--- src/rtl/lsu_ctrl.sv ---
// Load/store unit controller: one request at a time, drives a byte-addressed big-endian data memory.
// Optional macro LSU_MISALIGN_TRAP_EN: trap misaligned halfword/word accesses instead of masking low ea bits.
module lsu_ctrl #(
    parameter logic [31:0] BASE_ADDR = 32'h10010000,
    parameter int unsigned MEM_BYTES = 1024
) (
    input  logic        clk,
    input  logic        rst,
    input  logic        req_valid,
    output logic        req_ready,
    input  logic [2:0]  req_op,
    input  logic [31:0] req_base,
    input  logic [15:0] req_offset,
    input  logic [31:0] req_wdata,
    output logic        resp_valid,
    input  logic        resp_ready,
    output logic [31:0] resp_data,
    output logic        resp_err,
    output logic [31:0] resp_badaddr,
    output logic        mem_wena,
    output logic [31:0] mem_raddr,
    output logic [31:0] mem_waddr,
    output logic [31:0] mem_wdata,
    output logic [2:0]  mem_choose,
    input  logic [31:0] mem_rdata
);
    localparam int unsigned DW = 32;
    localparam logic [2:0]  OP_LW = 3'd4;

    typedef enum logic [1:0] {
        IDLE = 2'd0,
        MEM  = 2'd1,
        RESP = 2'd2
    } state_t;

    state_t        state, state_nxt;
    logic [2:0]    op_q;
    logic [DW-1:0] ea_q;

    logic [2:0]    size_c;
    logic [DW-1:0] ea_raw_c;
    logic [DW-1:0] ea_c;
    logic [DW-1:0] rel_c;
    logic          range_ok_c;
    logic          align_err_c;
    logic          err_c;
    logic          accept_c;

    // Access size in bytes from the request op
    always_comb begin
        size_c = 3'd4;
        case (req_op)
            3'd0, 3'd1, 3'd5: size_c = 3'd1;
            3'd2, 3'd3, 3'd7: size_c = 3'd2;
            default:          size_c = 3'd4;
        endcase
    end

    assign ea_raw_c = req_base + {{16{req_offset[15]}}, req_offset};

`ifdef LSU_MISALIGN_TRAP_EN
    assign ea_c        = ea_raw_c;
    assign align_err_c = ((size_c == 3'd2) && ea_raw_c[0]) ||
                         ((size_c == 3'd4) && (ea_raw_c[1:0] != 2'b00));
`else
    always_comb begin
        ea_c = ea_raw_c;
        if (size_c == 3'd2) begin
            ea_c[0] = 1'b0;
        end else if (size_c == 3'd4) begin
            ea_c[1:0] = 2'b00;
        end
    end
    assign align_err_c = 1'b0;
`endif

    // Below-base addresses wrap to a huge offset; the 33-bit sum cannot overflow
    assign rel_c      = ea_c - BASE_ADDR;
    assign range_ok_c = (33'(rel_c) + 33'(size_c)) <= 33'(MEM_BYTES);
    assign err_c      = !range_ok_c || align_err_c;
    assign accept_c   = (state == IDLE) && req_valid;

    always_ff @(posedge clk or posedge rst) begin
        if (rst) begin
            state <= IDLE;
        end else begin
            state <= state_nxt;
        end
    end

    // Next state plus memory-side decode; all memory strobes derive from state only
    always_comb begin
        state_nxt  = state;
        req_ready  = 1'b0;
        resp_valid = 1'b0;
        mem_wena   = 1'b0;
        mem_choose = OP_LW;
        mem_raddr  = BASE_ADDR;
        mem_waddr  = BASE_ADDR;
        unique case (state)
            IDLE: begin
                req_ready = 1'b1;
                if (req_valid) begin
                    state_nxt = err_c ? RESP : MEM;
                end
            end
            MEM: begin
                mem_wena   = (op_q >= 3'd5);
                mem_choose = op_q;
                mem_raddr  = ea_q;
                mem_waddr  = ea_q;
                state_nxt  = RESP;
            end
            RESP: begin
                resp_valid = 1'b1;
                if (resp_ready) begin
                    state_nxt = IDLE;
                end
            end
            default: state_nxt = IDLE;
        endcase
    end

    always_ff @(posedge clk or posedge rst) begin
        if (rst) begin
            op_q         <= OP_LW;
            ea_q         <= BASE_ADDR;
            mem_wdata    <= '0;
            resp_data    <= '0;
            resp_err     <= 1'b0;
            resp_badaddr <= '0;
        end else begin
            if (accept_c) begin
                op_q         <= req_op;
                ea_q         <= ea_c;
                mem_wdata    <= req_wdata;
                resp_data    <= '0;
                resp_err     <= err_c;
                resp_badaddr <= err_c ? ea_c : '0;
            end
            if (state == MEM) begin
                resp_data <= (op_q <= OP_LW) ? mem_rdata : '0;
            end
        end
    end

endmodule
--- config.mk ---
export PLATFORM = asap7
export DESIGN_NAME = lsu_ctrl
export DESIGN_NICKNAME = d
export VERILOG_FILES = /design/src/rtl/lsu_ctrl.sv
export SDC_FILE = /design/constraint.sdc
export NUM_CORES = 1
export LEC_CHECK = 0
export ABC_AREA = 1
export BUFFER_PORTS_ARGS = -buffer_cell BUFx2_ASAP7_75t_R
export CAP_MARGIN = 30
export CORE_ASPECT_RATIO = 0.9
export CORE_MARGIN = 1
export CORE_UTILIZATION = 50
export CORNER = BC
export DETAILED_ROUTE_END_ITERATION = 6
export PLACE_DENSITY_LB_ADDON = 0.2
export SETUP_SLACK_MARGIN = 40.0
export SLEW_MARGIN = 15
export SYNTH_ARGS = -nofsm -noshare
export SYNTH_HDL_FRONTEND = slang
export SYNTH_SLANG_ARGS = --single-unit
--- constraint.sdc ---
# times in ps, capacitances in fF
create_clock -name clk -period 330 [get_ports clk]
set_input_delay 0 -clock clk [delete_from_list [all_inputs] [get_ports clk]]
set_output_delay 0 -clock clk [all_outputs]
set_load 2 [all_outputs]
Word level (Yosys, flattened, before mapping)
Index checks and enable logic that the tools add are counted.
Storage, ports and cells
  register bits: 134
  input bits: 119
  logic and storage cells: 49
  output and inout port bits: 167
Operators by class
  reduce and logical (&&, ||, !) cells: 8
  add/sub/neg operators: 3
  mux-type cells: 17
  eq/ne operators: 11
  magnitude comparators: 3
Operators by type and width (count)
  $mux 32: 5
  $add 32x3->33: 1
  $le 33x11->1 const B: 1
  $add 32x32->32: 1
  $sub 32x29->32 const B: 1
  $eq 3x2->1 const B: 3
  $eq 3x3->1 const B: 3
  $mux 2: 4
  $pmux 2 s3: 1
  $pmux 3 s2: 1
  $reduce_or 3->1: 2
  $mux 1: 5
  $ne 2x2->1 const B: 2
  $eq 3x1->1 const B: 1
  $ge 3x3->1 const B: 1
  $le 3x3->1 const B: 1
  $logic_not 3->1: 1
  $mux 3: 1
  $eq 2x1->1 const B: 1
  $eq 2x2->1 const B: 1
  $logic_not 2->1: 1
  $reduce_and 2->1: 1
  $reduce_bool 2->1: 1
  $logic_and 1x1->1: 1
  $logic_not 1->1: 1

Logic depth before layout (Yosys ltp)
Gate-level depths: netlist of run 1.
  depth in word-level cells: 12
  gate-level depth with buffers: 25
  mapped depth without buffers: 24

Least setup slack after synthesis of run 1
OpenSTA, ideal clock, no wires.
  path type: input port to flip-flop
  from: input port req_base[0]
  to: register state[1]
  setup slack: -40.1 ps
  required time: 314.9 ps
  arrival: 355.0 ps
  stages on the path: 22
  setup time: 15.1 ps
  buffers on the path: 1
  path through: AND2x2 > FAx1 > NOR2x1 > AOI21x1 > NOR2x1 > OAI21x1 > OAI21x1 > XNOR2x1 > NAND2x2 > NOR3x2 > NAND2x2 > NOR2x1 > AOI21x1 > OAI21x1 > INVx2 > AOI21x1 > OAI21x1 > NOR2x2 > NAND2x2 > NOR2x2 > BUFx12f > OAI21x1
On the way
  word-level cells in the longest chain between the ends: 9
  elaborated cells on any way between the ends: 10
  those cells by class: add/sub (3); order compare (1); mux (6)
Ends and longest elaborated chain
  start, declared: line 12  | input logic [31:0] req_base,
  $add 32x32->32 (*): line 59  | assign ea_raw_c = req_base + {{16{req_offset[15]}}, req_offset};
  $mux 2: line 70  | end else if (size_c == 3'd4) begin
  $mux 1: line 68  | if (size_c == 3'd2) begin
  $sub 32x29->32 (*): line 78  | assign rel_c = ea_c - BASE_ADDR;
  $add 32x3->33 (*): line 79  | assign range_ok_c = (33'(rel_c) + 33'(size_c)) <= 33'(MEM_BYTES);
  $le 33x11->1 (*): line 79
  $mux 2 (*): line 104  | state_nxt = err_c ? RESP : MEM;
  $mux 2 (*): line 103  | if (req_valid) begin
  $pmux 2 s3 (*): line 100  | unique case (state)
  end signal, assigned: line 87  | state <= state_nxt;
  end, declared: line 36  | state_t state, state_nxt;
Every way passes the cells marked *; elsewhere a longest branch is shown, timed or not. The select of a mux whose other input is x is not followed.
A chain may end at the register's enable or synchronous reset.

Final worst setup path of run 1
  from: input port req_base[1]
  to: register resp_badaddr[6]
On the way
  word-level cells in the longest chain between the ends: 7
Ends and longest elaborated chain
  $add 32x32->32 (*): line 59
  $mux 2: line 70
  $mux 1: line 68
  $sub 32x29->32: line 78
  $add 32x3->33: line 79
  $le 33x11->1: line 79
  $mux 32 (*): line 139  | resp_badaddr <= err_c ? ea_c : '0;
  end signal, assigned: line 139
  end, declared: line 19  | output logic [31:0] resp_badaddr,
Every way passes the cells marked *; elsewhere a longest branch is shown, timed or not.

==> impl_results.md, run 1 <==
* Worst slew pin tran at 143 ps
* Leakage at 124 nW
* Post-synthesis sequential area ratio at 30.5%
* TritonRoute pass-1 iters at 4
* Share of cells above drive strength 1 at 51.4%
* Hold Path Depth at 6
* CP Launch Type: primary input
* DRC at 0
* Worst flop-to-flop path endpoint: resp_data[23]$_DFFE_PP0P_
* Longest Clk Path Bufs at 2
* CTS tree: done
* Critical Path Fanout Max at 7
* Worst Hold Margin at 3.32 ps
* Core area at 277 µm²
* Cell taking the most area after synthesis: DFFASRHQNx1
* # IOs at 286
* Max Clk Rate at 3.25 GHz
* Endpoints failing setup at 0
* Combinational share of power at 51.4%
* Root Driver: BUFx4
* Top-area cell type share of the netlist area at 30.5%
* R2R depth at 5
* Sequential power share at 24.3%
* Vias in the first global route at 13200
* Hold Path Origin: mem_rdata[0]
* Min Tclk post-route at 308 ps
* Hpwl dp at 2630 µm
* Main area contributors after synthesis: DFFASRHQNx1 30%, NOR2x1 9.4%, NAND2x1 6.6%
* #FFs+latches synth at 114
* RSZ-0062 raised after global routing: true
* Final Cycle Share at 93.3%
* Commonest non-fill, non-tap cell in the layout: BUFx2
* Gr ovfl total at 0
* Hold endpoint: resp_data[0]$_DFFE_PP0P_
* Finished Core Util at 77.3%
* PwrDens at 11400 nW/µm²
* Ys Warns at 1
* CP Capture Type: flip-flop
* Outcome: finished, final reports clean
* Die ar. at 355 µm²
* Most frequent cells in the layout: 625 x BUFx2, 197 x INVx1, 193 x BUFx3
* Final hold viol count at 0
* Clk slew on worst S/H paths at 10 ps
* Cell count after synthesis at 1172
* CTS Buf Count at 17
* Distinct cells, synth at 36
* Slew Viols, Final at 0
* Worst slew margin at 55.4%
* Routability cong. at 0.575
* Initial DRC Count at 320
* Crit path kind: in2reg
* Clock Sinks at 114
* IO buf count at 285
* Netlist Area Pre-Place at 142 µm²
* Mean area per synthesized cell at 0.121 µm²
* Net Sw Frac at 40.2%
* Final antenna diode count at 0
* Clk network pwr share at 24.3%
* Int Pwr at 1.46 mW
* Largest net degree at the start of global routing at 52
* Die Y at 18.0 µm
* Clk Latency, worst-skew pair at 61 ps
* HP Class: in2reg
* Max Clock Skew at 3.00 ps
* WL per Instance at 1.95 µm
* Net Sw Power at 0.983 mW
* Worst vdd ir at 5190 µV
* Via count at 14000
* R2R setup slack at 81 ps
* Worst R2R Start: state[1]$_DFFE_PP0P_
* DIE WIDTH at 19.7 µm
* Critical Path RT at 372 ps
* Maximum capacitance violations at 0
* Gr usage total at 14.5%
* First-pass GRT wire length at 6690 µm
* Starting density of the core at 51.1%
* Arrival time worst endpoint at 350 ps
* FP Rows at 58
* Final #Nets at 2168
* Overall routed net length at 4250 µm
* Antenna viol nets, final at 0
* DR vias/cell at 6.41
* Layout area overhead at 51.3%
* Filler cell count at 1192
* H-tree levels at 4
[critical path, stage by stage]
cell and delay, ps:
BUFx2 15, BUFx3 16, NAND2x1 10, NAND2x1 8
OAI21x1 16, OAI21x1 16, AOI21x1 17, OAI21x1 10
XOR2x2 27, INVx1 12, NAND2x2 14, NOR3x2 19
NAND2x2 23, NOR2x2 12, AOI21x1 13, OAI21x1 15
INVx2 11, AOI21x1 9, OAI21x1 16, NOR2x2 14
NAND2x2 15, NOR2x2 20, OAI21x1 12
[state kept, by name (all words and copies together), names as in the netlist]
| name | count |
|---|---|
| resp_err | 1 |
| resp_badaddr | 32 |
| state | 2 |
| mem_wdata | 32 |
| op_q | 3 |
| resp_data | 32 |
| ea_q | 12 |
[worst max-delay path by stage]
stage,start,endpoint,slack (ps)
6_report,req_base[1],resp_badaddr[6]$_DFFE_PP0P_,22
5_1_grt,req_base[0],resp_badaddr[7]$_DFFE_PP0P_,8
4_1_cts,req_base[0],resp_badaddr[7]$_DFFE_PP0P_,19
3_5_place_dp,req_base[0],resp_badaddr[0]$_DFFE_PP0P_,-53
3_3_place_gp,req_base[0],resp_badaddr[2]$_DFFE_PP0P_,-50
2_1_floorplan,req_base[0],state[1]$_DFFE_PP0P_,-30
[metrics by stage]
stage	instance area, µm²	instances	worst slack (ps)	power (mW)	TNS, ps
6_report	214	2176	22.2	2.45	0
2_1_floorplan	147	1285	-29.6	1.37	-342
4_1_cts	213	2168	19.5	2.40	0
5_1_grt	214	2176	8.07	2.51	0
3_5_place_dp	182	1789	-52.9	1.70	-758
3_3_place_gp	182	1789	-49.9	1.68	-713
[power by group through the flow]
| stage | clock network (mW) | logic, mW | registers, mW |
|---|---|---|---|
| floorplan | 0 | 0.780 | 0.589 |
| CTS | 0.590 | 1.22 | 0.586 |
| finish | 0.595 | 1.26 | 0.594 |
| global placement | 0 | 1.09 | 0.593 |
| global route | 0.612 | 1.31 | 0.597 |
| detailed placement | 0 | 1.10 | 0.595 |
[synth_stat cells, drive strengths merged]
library cell and count:
XNOR2 22, AO32 32, AOI211 2, FA 1, NOR3 19, INV 214
NOR2 162, XOR2 56, NAND3 25, NAND2 120, AND4 3, OA21 21
AND2 30, TIEHI 1, AND3 43, OR3 1, OR5 1, AO21 85
OR2 5, OAI21 73, AOI22 1, BUF 91, AOI21 50, DFFASRHQN 114
[kinds of logic (layout without fill, tap and decap cells)]
logic type      count (synthesis)  in the layout  synth area share (%)
simple gates                  409            410                  28.9
compound gates                264            264                  19.9
other cells                     1            114                0.0309
flops                         114            114                  30.5
xor+xnor                       78             78                  8.85
fa+ha+maj                       1              1                 0.144
buf+inv                       305           1079                  11.7
[repair_timing]
action / 4_1_cts / 5_1_grt
hold buffers: 342 / 1
gates resized for setup: 15 / 13
pin swaps: 20 / 47
cloned: 1 / 0
setup buffers: 5 / 7
hold endpoints to repair: 120 / 1
setup endpoints to repair: 15 / 15
[layout make-up]
cell class | instances | area, µm² | share of cell area (%)
Multi-Input combinational cell | 753 | 83.2 | 38.8
Timing Repair Buffer | 834 | 64.7 | 30.2
Sequential cell | 114 | 43.2 | 20.2
Inverter | 214 | 9.68 | 4.52
Tie cell | 114 | 4.99 | 2.33
Clock buffer | 18 | 3.60 | 1.68
Tap cell | 116 | 3.38 | 1.58
Clock inverter | 13 | 1.63 | 0.762
[metal layers]
metal  wire [µm]  track usage (%)  vias to the layer above
M3          2080             30.1                     1367
M2          1310             32.5                     7129
M5           147             3.19                        2
M6             0                0                        0
M7             0                0                        -
M4           702             5.03                      184
M1             -                -                     5276
Power figures use the tool's default switching activity.
==> inputs of run 2 (changes only) <==
BUFFER_PORTS_ARGS = -buffer_cell BUFx3_ASAP7_75t_R   (was -buffer_cell BUFx2_ASAP7_75t_R)
==> run 2 against run 1 <==
  * Flip-flop and latch count unchanged
  * Fmax fell by 3.2%
  * Sequential power is essentially flat
  * Largest power group unchanged
  * Non-clock buffer count shrank 2
==> impl_results.md, run 2 (synthesis results as in run 1) <==
* Crit path kind: in2reg
* Commonest non-fill, non-tap cell in the layout: BUFx3
* DR vias/cell at 6.60
* Worst flop-to-flop path endpoint: resp_data[27]$_DFFE_PP0P_
* GR Util M2 at 33.3%
* CP Launch Type: primary input
* Critical path's largest stage delay at 31 ps
* Slew Viols, Final at 0
* Overall routed net length at 4530 µm
* M3 Use GR at 32.2%
* Power consumption at 2.57 mW
* IO buf count at 285
* M3 routed WL at 2210 µm
* Layout area overhead at 53.9%
* TritonRoute pass-1 iters at 4
* Core area at 277 µm²
* Leakage at 132 nW
* WL per Instance at 2.08 µm
* CTS Buf Count at 17
* Min Tclk post-route at 318 ps
* Worst path top cell family by delay: simple AND/OR/NAND/NOR gates
* Most used cell, CP: NOR2x1
* Worst R2R Start: state[1]$_DFFE_PP0P_
* Max Clock Skew at 4.01 ps
* Outcome: finished, final reports clean
* Initial DRC Count at 270
* Critical Path RT at 373 ps
* Starting density of the core at 51.1%
* Via count at 14400
* Routability cong. at 0.568
* Most Crowded Layer GR: M2
* Hold Path Origin: req_wdata[12]
* R2R setup slack at 84 ps
* Root Driver: BUFx4
* Die ar. at 355 µm²
* Gr usage total at 15.5%
* Antenna viol nets, final at 0
* Die Y at 18.0 µm
* PwrDens at 11800 nW/µm²
* End of the critical path: resp_badaddr[3]$_DFFE_PP0P_
* Final antenna diode count at 0
* Max Clk Rate at 3.15 GHz
* First-pass GRT wire length at 7010 µm
* Share of cells above drive strength 1 at 50.8%
* Worst vdd ir at 4780 µV
* DIE WIDTH at 19.7 µm
* Hpwl dp at 2680 µm
* Endpoints failing setup at 0
* # IOs at 286
* H-tree levels at 4
* Largest net degree at the start of global routing at 52
* Clk slew on worst S/H paths at 11 ps
* Slowest-stage cell, CP: XOR2x2
* Clk Latency, worst-skew pair at 63 ps
* Arrival time worst endpoint at 361 ps
* Crit-path cells: BUFx6f > AND2x4 > FAx1 > NOR2x1 > AOI21x1 > XOR2x2 > NAND2x2 > NOR2x1 > NAND3x1 > NOR2x1 > NAND2x1 > XOR2x2 > NOR3x1 > NAND3x1 > NOR2x1 > NAND2x1 > NOR2x1 > NAND2x1 > NOR2x2 > NAND2x2 > NOR2x2 > OAI21x1
* Maximum capacitance violations at 0
* M2 wire length at 1350 µm
* Routed length on M4 at 780 µm
* Final hold viol count at 0
* Final Cycle Share at 96.3%
* Worst setup path startpoint: req_offset[0]
* Critical Path Fanout Max at 7
* Vias in the first global route at 13300
* Most frequent cells in the layout: 470 x BUFx3, 347 x BUFx2, 200 x INVx1
* Worst Hold Margin at 3.07 ps
* R2R depth at 5
* CP Capture Type: flip-flop
* Biggest regs: mem_wdata x32, resp_badaddr x32, resp_data x32
* WP depth at 22
* Buf+Inv Stages, Crit Path at 1
* Longest Clk Path Bufs at 2
* DRC at 0
* FP Rows at 58
* Worst slew pin tran at 144 ps
* Final #Nets at 2166
* RSZ-0062 raised after global routing: true
* HP Class: in2reg
* Clock Sinks at 114
* Gr ovfl total at 0
* M4 Resource Use GR at 6.01%
* CTS tree: done
* Worst slew margin at 55.2%
-- run 2: cell count changes in the layout (fill, tap and decap cells not counted), sizes merged --
cell / change
INV: -3
CKINVDC: -2
BUF: +3
-- run 2: cell type report --
type | instances | area (µm²)
clock buffer | 23 | 4.71
clock inverter | 8 | 0.758
fill | 1165 | 59.3
inverter | 214 | 9.64
multi-input combinational | 753 | 82.8
sequential | 114 | 43.2
tap | 116 | 3.38
tie | 114 | 4.99
timing repair buffer | 832 | 68.6
-- run 2: power by group --
group | internal, mW | switching [mW]
clock network | 0.417 | 0.251
registers | 0.525 | 0.0701
logic | 0.640 | 0.663
total | 1.58 | 0.984
-- run 2: worst min path at each step --
stage,endpoint,depth (start not counted)
2_1_floorplan,op_q[2]$_DFFE_PP1P_,1
3_3_place_gp,mem_wdata[22]$_DFFE_PP0P_,2
3_5_place_dp,mem_wdata[17]$_DFFE_PP0P_,2
4_1_cts,resp_data[19]$_DFFE_PP0P_,6
5_1_grt,mem_wdata[12]$_DFFE_PP0P_,6
6_report,mem_wdata[12]$_DFFE_PP0P_,6
-- run 2: metal layers --
layer  part of all wire [%]  vias up
M1                        -     5271
M6                    0.088        0
M7                        0        -
M3                       49     1526
M4                       17      258
M2                       30     7292
M5                      4.2        8
-- run 2: per-stage QoR --
step / utilization (%) / TNS [ps] / setup slack (ps) / std cells / instance area (µm²)
after floorplan: - / -342 / -29.6 / 1285 / 147
after global placement: 67.2 / -692 / -48.6 / 1791 / 186
after detailed placement: 67.2 / -748 / -52.6 / 1791 / 186
after CTS: 78.5 / 0 / 13.4 / 2172 / 218
after global routing: 78.6 / -2.30 / -1.27 / 2174 / 218
final: 78.6 / 0 / 12.1 / 2174 / 218
-- run 2: repair_timing --
item | CTS | global route
gates resized for setup | 9 | 1
endpoints found under the setup margin | 15 | 15
hold endpoints to repair | 125 | 1
setup buffers | 3 | 1
pin swaps | 9 | 7
gates cloned | 1 | 0
hold buffers | 346 | 1
-- run 2: worst reg2reg max path, stage delays in order (launching register included) --
cell and delay, ps:
DFFASRHQNx1 45, BUFx3 42, AND2x2 32, NOR2x1 53, AO32x1 53, BUFx2 17
